`config.mk`:
```
export PLATFORM = ihp-sg13g2
export DESIGN_NAME = button_event
export DESIGN_NICKNAME = d
export VERILOG_FILES = /design/src/rtl/button_event.sv
export SDC_FILE = /design/constraint.sdc
export NUM_CORES = 1
export LEC_CHECK = 0
export BUFFER_PORTS_ARGS = -buffer_cell sg13g2_buf_2
export CAP_MARGIN = 20
export CORE_ASPECT_RATIO = 1.1
export CORE_MARGIN = 25
export CORE_UTILIZATION = 41
export CTS_BUF_LIST = sg13g2_buf_8
export CTS_CLUSTER_SIZE = 5
export DETAILED_ROUTE_END_ITERATION = 12
export SLEW_MARGIN = 0
export SYNTH_ARGS = -nofsm -noshare
export SYNTH_HDL_FRONTEND = slang
export SYNTH_SLANG_ARGS = --single-unit
```
`constraint.sdc`:
```
create_clock -name clock -period 3.86 [get_ports clock]
set_input_delay 0.386 -clock clock [delete_from_list [all_inputs] [get_ports clock]]
set_output_delay 0.386 -clock clock [all_outputs]
set_load 0.05 [all_outputs]
```
`src/rtl/button_event.sv`:
```
// button_event: turns debounced mode/add/sub levels into one-clock command pulses.
// Add and sub each get a hold-to-repeat lane; pressing both together locks both
// lanes until each button is released. Mode is a plain press pulse unless
// MODE_LONG_PRESS_EN is defined, which enables short/long press discrimination.

// One add/sub lane: press pulse, hold delay, periodic repeat, conflict lockout.
module button_rpt_lane #(
  parameter int HOLD_CYCLES   = 50000000,
  parameter int REPEAT_CYCLES = 10000000
) (
  input  logic clock,
  input  logic reset,
  input  logic own_i,
  input  logic other_i,
  output logic pulse_o
);
  localparam int MAXC = (HOLD_CYCLES > REPEAT_CYCLES) ? HOLD_CYCLES : REPEAT_CYCLES;
  localparam int CW   = $clog2(MAXC);

  typedef enum logic [1:0] {IDLE, HOLD, REPEAT, LOCK} state_t;

  state_t        state, state_n;
  logic [CW-1:0] cnt, cnt_n;
  logic          pulse_n;

  // State, counter and registered pulse.
  always_ff @(posedge clock or negedge reset) begin
    if (!reset) begin
      state   <= IDLE;
      cnt     <= '0;
      pulse_o <= 1'b0;
    end else begin
      state   <= state_n;
      cnt     <= cnt_n;
      pulse_o <= pulse_n;
    end
  end

  // Next state; a simultaneous add+sub press overrides everything else.
  always_comb begin
    state_n = state;
    cnt_n   = cnt;
    pulse_n = 1'b0;
    if (own_i && other_i) begin
      state_n = LOCK;
      cnt_n   = '0;
    end else begin
      case (state)
        IDLE: if (own_i) begin
          state_n = HOLD;
          cnt_n   = '0;
          pulse_n = 1'b1;
        end
        HOLD: if (!own_i) begin
          state_n = IDLE;
          cnt_n   = '0;
        end else if (cnt == CW'(HOLD_CYCLES - 1)) begin
          state_n = REPEAT;
          cnt_n   = '0;
          pulse_n = 1'b1;
        end else begin
          cnt_n = cnt + 1'b1;
        end
        REPEAT: if (!own_i) begin
          state_n = IDLE;
          cnt_n   = '0;
        end else if (cnt == CW'(REPEAT_CYCLES - 1)) begin
          cnt_n   = '0;
          pulse_n = 1'b1;
        end else begin
          cnt_n = cnt + 1'b1;
        end
        LOCK: if (!own_i) begin
          state_n = IDLE;
          cnt_n   = '0;
        end
        default: begin
          state_n = IDLE;
          cnt_n   = '0;
        end
      endcase
    end
  end
endmodule

// Top: two repeat lanes (0 = add, 1 = sub) plus the mode handler.
module button_event #(
  parameter int HOLD_CYCLES   = 50000000,
  parameter int REPEAT_CYCLES = 10000000,
  parameter int LONG_CYCLES   = 200000000
) (
  input  logic clock,
  input  logic reset,
  input  logic mode_i,
  input  logic add_i,
  input  logic sub_i,
  output logic mode_o,
  output logic mode_long_o,
  output logic add_o,
  output logic sub_o
);
  localparam int NUM_LANES = 2;

  if (HOLD_CYCLES < 2 || REPEAT_CYCLES < 2 || LONG_CYCLES < 2) begin : g_bad_param
    $error("button_event: cycle parameters must be >= 2");
  end

  logic [NUM_LANES-1:0] btn, pulse;
  assign btn = {sub_i, add_i};

  for (genvar i = 0; i < NUM_LANES; i++) begin : g_lane
    button_rpt_lane #(
      .HOLD_CYCLES  (HOLD_CYCLES),
      .REPEAT_CYCLES(REPEAT_CYCLES)
    ) u_lane (
      .clock  (clock),
      .reset  (reset),
      .own_i  (btn[i]),
      .other_i(btn[NUM_LANES-1-i]),
      .pulse_o(pulse[i])
    );
  end

  assign add_o = pulse[0];
  assign sub_o = pulse[1];

`ifdef MODE_LONG_PRESS_EN
  localparam int LW = $clog2(LONG_CYCLES);
  typedef enum logic [1:0] {M_IDLE, M_TIMING, M_DONE} mstate_t;

  mstate_t       mstate, mstate_n;
  logic [LW-1:0] mcnt, mcnt_n;
  logic          mode_n, long_n;

  // Mode state, counter and registered pulses.
  always_ff @(posedge clock or negedge reset) begin
    if (!reset) begin
      mstate      <= M_IDLE;
      mcnt        <= '0;
      mode_o      <= 1'b0;
      mode_long_o <= 1'b0;
    end else begin
      mstate      <= mstate_n;
      mcnt        <= mcnt_n;
      mode_o      <= mode_n;
      mode_long_o <= long_n;
    end
  end

  // Press edge counts as the first held clock, so the long pulse lands
  // LONG_CYCLES-1 edges after the press.
  always_comb begin
    mstate_n = mstate;
    mcnt_n   = mcnt;
    mode_n   = 1'b0;
    long_n   = 1'b0;
    case (mstate)
      M_IDLE: if (mode_i) begin
        mstate_n = M_TIMING;
        mcnt_n   = LW'(1);
      end
      M_TIMING: if (!mode_i) begin
        mstate_n = M_IDLE;
        mcnt_n   = '0;
        mode_n   = 1'b1;
      end else if (mcnt == LW'(LONG_CYCLES - 1)) begin
        mstate_n = M_DONE;
        mcnt_n   = '0;
        long_n   = 1'b1;
      end else begin
        mcnt_n = mcnt + 1'b1;
      end
      M_DONE: if (!mode_i) mstate_n = M_IDLE;
      default: begin
        mstate_n = M_IDLE;
        mcnt_n   = '0;
      end
    endcase
  end
`else
  typedef enum logic {M_IDLE, M_HELD} mstate_t;

  mstate_t mstate, mstate_n;
  logic    mode_n;

  // Mode state and registered press pulse.
  always_ff @(posedge clock or negedge reset) begin
    if (!reset) begin
      mstate <= M_IDLE;
      mode_o <= 1'b0;
    end else begin
      mstate <= mstate_n;
      mode_o <= mode_n;
    end
  end

  // Pulse once on press, then wait for release.
  always_comb begin
    mstate_n = mstate;
    mode_n   = 1'b0;
    case (mstate)
      M_IDLE: if (mode_i) begin
        mstate_n = M_HELD;
        mode_n   = 1'b1;
      end
      M_HELD:  if (!mode_i) mstate_n = M_IDLE;
      default: mstate_n = M_IDLE;
    endcase
  end

  assign mode_long_o = 1'b0;
`endif
endmodule

```
==> results.toml, run 1 <==
[outcome]
status = "finished, violations left"
violations = "fanout limit"

[final_layout]
final_nets = 487
area_growth_pct = 5.07
final_cell_mix = "dfrbpq_1, nand2_1, a21oi_1"
diodes = 0
final_common_cell = "dfrbpq_1"
drive_gt1_share_pct = 6.40
instances_no_fill = 484

[clocking]
clk_latency_ps = 220
numCtsBuffers = 17
cts.sinks = 60
clock_path_buffers = 2
cts-resized-gates = 0
cts.hold.buffers_added = 0
path_clk_slew_ps = 30
cts_tree = "done"
htree_levels = 4
cts_root_buf = "buf_8"
cts_setup_buffers = 0

[critical_path]
path_depth = 7
slowest_stage = "nand4_1"
ff2ff_path_depth = 7
end_kind = "flop"
critPathMaxFanout = 8
cp-start-kind = "flop"
critPathTopFamily = "simple AND/OR/NAND/NOR gates"
crit_type = "reg2reg"
slowest_delay_ps = 300
crit_chain = "nand4_1, nor4_2, nand3_1, a22oi_1, buf_1, o21ai_1, a21o_1"
cp.arrival_ps = 1890
required_ps = 3970
cp_num_buf_inv = 1

[yosys]
ys_ff_latch = 60
yosys.area_share.simple_pct = 30.9
syn_inst = 464
syn_area_sq_um = 6760
synth_comb_area_leader = "simple AND/OR/NAND/NOR gates"
synth_compound_gate_area_share_pct = 15.3
syn_area_per_cell_sq_um = 14.6
synth_nets = 469
yosysWarningCount = 1
ys_seq_area_share_pct = 43.5
synthMuxAreaShare_pct = 0.268
synth_xor_area_share_pct = 3.22
yosysUniqueCellTypes = 34

[hold_path]
holdPathStages = 1
hold_class = "reg2reg"

[global_route]
grt_usage_pct = 5.46
grt_antenna_before_repair = 0
grt_pass1_vias = 3225
grt_max_degree = 17
grt_first_pass_wirelength_um = 20100
overflow = 0

[placed_design]
dp.cells = 463
gp_congestion = 0.449
hpwlAfterDp_um = 9160
numPortBuffers = 7

[timing]
maxSlewViolCount = 0
worstMarginPinSlew_ps = 353
finalSetupTns_ps = 0
finalSetupViolCount = 0
post-route-period-util_pct = 46.1
min_period_ps = 1780
rsz0062_at_grt = "no"
max_freq_mhz = 562
finClkSkew_ps = 6.55
final-hold-violation-count = 0
slew_headroom_pct = 85.9
drv_fanout = 1

[floorplan]
chipWidth_um = 172
taps = 0
coreArea_sq_um = 16100
die-area_sq_um = 31900
die_h_um = 185
rows = 35
start_util_pct = 41.9
num_io_pins = 9

[drt]
routed-via-count = 3384
dr.pass1.iters = 4
totalWireLength_um = 12200
via_per_inst = 6.99
wl_per_cell_um = 25.3
drcViolationCount = 0
final_antenna_net_count = 0
drtIter0Drc = 206

[flow_run]
cap_viol_max_count = 0

[power]
ir_worst_vdd_uv = 4160
pwr_density_cell_nw_per_um2 = 205
leakagePower_nw = 590
-- stage by stage --
step	instance area, sq um	util, %	setup WS [ps]	hold slack, ps	power (mW)
floorplan	6760	-	2430	214	0.932
finish	7110	44.0	2080	224	1.45
detailed placement	6680	41.4	2120	219	0.956
global route	7110	44.0	1890	234	1.50
CTS	7110	44.0	2090	227	1.47
global placement	6680	41.4	2200	217	0.953
-- path summary, 6_finish.rpt --
kind,slack (ps),end,startpoint
worst max register to register,2080,g_lane[1].u_lane.cnt[15],g_lane[1].u_lane.cnt[0]
worst min-delay path,220,mode_o,mstate
worst max-delay path,2080,g_lane[1].u_lane.cnt[15],g_lane[1].u_lane.cnt[0]
worst min register to register,220,mode_o,mstate
max in group asynchronous,2720,g_lane[0].u_lane.cnt[14],reset
min in group asynchronous,360,g_lane[1].u_lane.cnt[23],reset
-- power breakdown --
| group | total [mW] | switching (mW) | internal, mW |
|---|---|---|---|
| Sequential | 0.873 | 0.0119 | 0.861 |
| Clock | 0.505 | 0.182 | 0.322 |
| Combinational | 0.0759 | 0.0537 | 0.0222 |
-- worst register-to-register path: cells and delay by family (launching register included) --
family,cells,stage delay [ps]
simple gates,3,720
compound gates,3,470
flops,1,250
buf+inv,1,210
-- routing by layer --
metal / vias up / global-route usage, % / routed length [um] / part of all wire (%)
Metal1: 1716 / - / - / -
Metal2: 1566 / 14.4 / 6670 / 55
Metal3: 98 / 8.10 / 5010 / 41
Metal4: 4 / 0 / 523 / 4.3
Metal5: - / 0 / 25 / 0.20
-- cells by family (layout without fill, tap and decap cells) --
group | count (synthesis) | in the layout
buffers and inverters | 56 | 76
DFF | 60 | 60
and+or+nand+nor | 225 | 225
muxes | 1 | 1
other | 1 | 1
xor gates and xnor gates | 15 | 15
AOI/OAI and AO/OA | 106 | 106
-- sequential cells by signal (all words and copies together), names as in the netlist --
signal and cells:
g_lane.u_lane.cnt 52, g_lane.u_lane.state 4, g_lane.u_lane.pulse_o 2, mode_o 1, mstate 1
-- area by class of cell --
class / count / area (sq um)
Timing Repair Buffer: 34 / 259
Clock buffer: 17 / 401
Inverter: 21 / 114
Sequential cell: 60 / 2940
Clock inverter: 4 / 21.8
Tie cell: 1 / 7.26
Multi-Input combinational cell: 347 / 3360
Fill cell: 994 / 9020
-- synthesized netlist by cell type, drive strengths merged --
cell / n / share of area (%)
and2: 10 / 1.3
dfrbpq: 60 / 43
nor4: 13 / 2.6
nand4: 18 / 2.9
and3: 2 / 0.38
or4: 2 / 0.43
or2: 8 / 1.1
tielo: 1 / 0.11
inv: 21 / 1.7
a21oi: 43 / 5.8
nor3: 20 / 2.9
buf: 35 / 5.0
mux2: 1 / 0.27
a22oi: 10 / 1.6
or3: 1 / 0.19
nand3b: 4 / 0.75
nand2: 46 / 4.9
xor2: 13 / 2.8
and4: 11 / 2.4
o21ai: 39 / 5.2
nor2: 38 / 4.1
xnor2: 2 / 0.43
a21o: 14 / 2.6
nand2b: 7 / 0.94
nand3: 39 / 5.2
nor2b: 6 / 0.80
Power figures use the tool's default switching activity.
==> run 2: changes to the inputs <==
==> constraint.sdc (replaced) <==
create_clock -name clock -period 1.7 [get_ports clock]
set_input_delay 0.17 -clock clock [delete_from_list [all_inputs] [get_ports clock]]
set_output_delay 0.17 -clock clock [all_outputs]
set_load 0.05 [all_outputs]
==> run 2 against run 1 <==
  * Clock-buffer cell count stayed put
  * Register-to-register slack lost 1900 ps
  * The run still ends with fanout limit unresolved
  * Highest routed layer is now Metal4
  * Worst hold slack worse by 180 ps
  * Die area stayed put
  * Non-clock buffer count is 10 higher
  * Via count fell by 0.15%
  * Combinational power rose by 130%
  * Sequential share of layout area down 0.47 points
==> results.toml, run 2 (synthesis results as in run 1) <==
[outcome]
status = "finished, violations left"
violations = "fanout limit"

[critical_path]
crit_type = "reg2reg"
ff2ff_path_depth = 6
reg2reg_slack_ps = 180
r2r_start = "g_lane[1].u_lane.cnt[0]"
r2r-end = "g_lane[1].u_lane.cnt[25]"
cp.arrival_ps = 1610
critPathMaxFanout = 8
cp-start-kind = "flop"
end_kind = "flop"
required_ps = 1800

[global_route]
grt_max_degree = 17
overflow = 0
grt_usage_pct = 5.43
grt_first_pass_wirelength_um = 20100
grt_pass1_vias = 3302
grt_antenna_before_repair = 0

[power]
pwr_density_cell_nw_per_um2 = 461
ir_worst_vdd_uv = 5000
p_int_mw = 2.74
clkPwrFrac_pct = 34.8
switching_share_pct = 17.2
power_mw = 3.31
pwr-share-comb_pct = 5.3
leakagePower_nw = 592
p_switching_mw = 0.570
seq_power_share_pct = 59.8

[final_layout]
multiInputGateArea_sq_um = 3370
largest_register = "g_lane.u_lane.cnt"
instances_no_fill = 494
area_growth_pct = 6.28
final_nets = 497
reg.largest.list = "g_lane.u_lane.cnt x52, g_lane.u_lane.state x4, g_lane.u_lane.pulse_o x2"
largest_register_ffs = 52
final_common_cell = "dfrbpq_1"
drive_gt1_share_pct = 6.88
fillCellCount = 956
regArea_sq_um = 2940
diodes = 0
final_cell_mix = "dfrbpq_1, nand2_1, a21oi_1"

[timing]
post-route-period-util_pct = 89.2
finalSetupTns_ps = 0
setup_slack_ps = 184
maxSlewViolCount = 0
slew_headroom_pct = 86.8
finalSetupViolCount = 0
final-hold-violation-count = 0
rsz0062_at_grt = "no"
min_period_ps = 1520
finClkSkew_ps = 5.65
worstMarginPinSlew_ps = 332
max_freq_mhz = 660
drv_fanout = 1

[drt]
drcViolationCount = 0
wl_per_cell_um = 24.3
dr.pass1.iters = 4
routed-via-count = 3379
totalWireLength_um = 12000
final_antenna_net_count = 0
via_per_inst = 6.84
drtIter0Drc = 272

[hold_path]
holdPathStages = 1
hold_class = "in2reg"
min_from = "mode_i"
worstHoldEndpoint = "mstate"

[floorplan]
taps = 0
chipWidth_um = 172
rows = 35
num_io_pins = 9
die_h_um = 185
start_util_pct = 41.9
coreArea_sq_um = 16100
die-area_sq_um = 31900

[clocking]
path_clk_slew_ps = 30
numCtsBuffers = 17
cts-resized-gates = 0
cts_setup_buffers = 0
cts_tree = "done"
cts.hold.buffers_added = 0
htree_levels = 4
clk_latency_ps = 230
clock_path_buffers = 2
cts_root_buf = "buf_8"
cts.sinks = 60

[placed_design]
hpwlAfterDp_um = 9060
dp.cells = 473
numPortBuffers = 7
pre_cts_slack_ps = 155
gp_congestion = 0.450

[flow_run]
cap_viol_max_count = 0
## run 2: how the worst max path moves through the flow
stage / startpoint / end / slack, ps / depth (start not counted)
finish: g_lane[1].u_lane.cnt[0] / g_lane[1].u_lane.cnt[25] / 180 / 6
global route: g_lane[1].u_lane.cnt[0] / g_lane[1].u_lane.cnt[25] / 20 / 6
CTS: g_lane[0].u_lane.cnt[0] / g_lane[0].u_lane.cnt[14] / 140 / 7
detailed placement: g_lane[0].u_lane.cnt[0] / g_lane[0].u_lane.cnt[14] / 150 / 7
global placement: g_lane[0].u_lane.cnt[0] / g_lane[0].u_lane.cnt[22] / 180 / 7
floorplan: g_lane[1].u_lane.cnt[0] / g_lane[1].u_lane.cnt[15] / 300 / 9
## run 2: metrics by stage
step	utilization [%]	hold WS [ps]	area [sq um]
floorplan	-	202	6760
global placement	41.9	221	6760
detailed placement	41.9	231	6760
global route	44.6	14.7	7190
finish	44.6	41.0	7190
CTS	44.5	25.9	7180
## run 2: layout make-up
class	instances	area share [%]
clock buffers	17	5.58
clock inverters	4	0.303
inverters	21	1.59
multi-input cells	347	46.9
flip-flops and latches	60	40.9
tie cells	1	0.101
repair buffers	44	4.67
## run 2: power groups by stage
stage                     registers, mW  logic, mW  clock network [mW]
after global placement             2.00      0.172                   0
after CTS                          1.98      0.176                1.17
after global routing               1.99      0.200                1.22
after floorplan                    1.99      0.125                   0
final                              1.98      0.177                1.15
after detailed placement           2.00      0.175                   0
## run 2: metal layers
layer,GRT usage (%),vias up,wire length [um]
Metal1,-,1733,-
Metal2,14.7,1551,6660
Metal3,7.65,95,4840
Metal4,0.127,0,514
Metal5,0,-,0
## run 2: critical path, cell delays in order (launching register included)
cell,delay (ps)
dfrbpq_1,240
and4_1,230
nand4_1,280
nor4_2,270
nand4_1,190
xor2_1,130
nor2_1,50
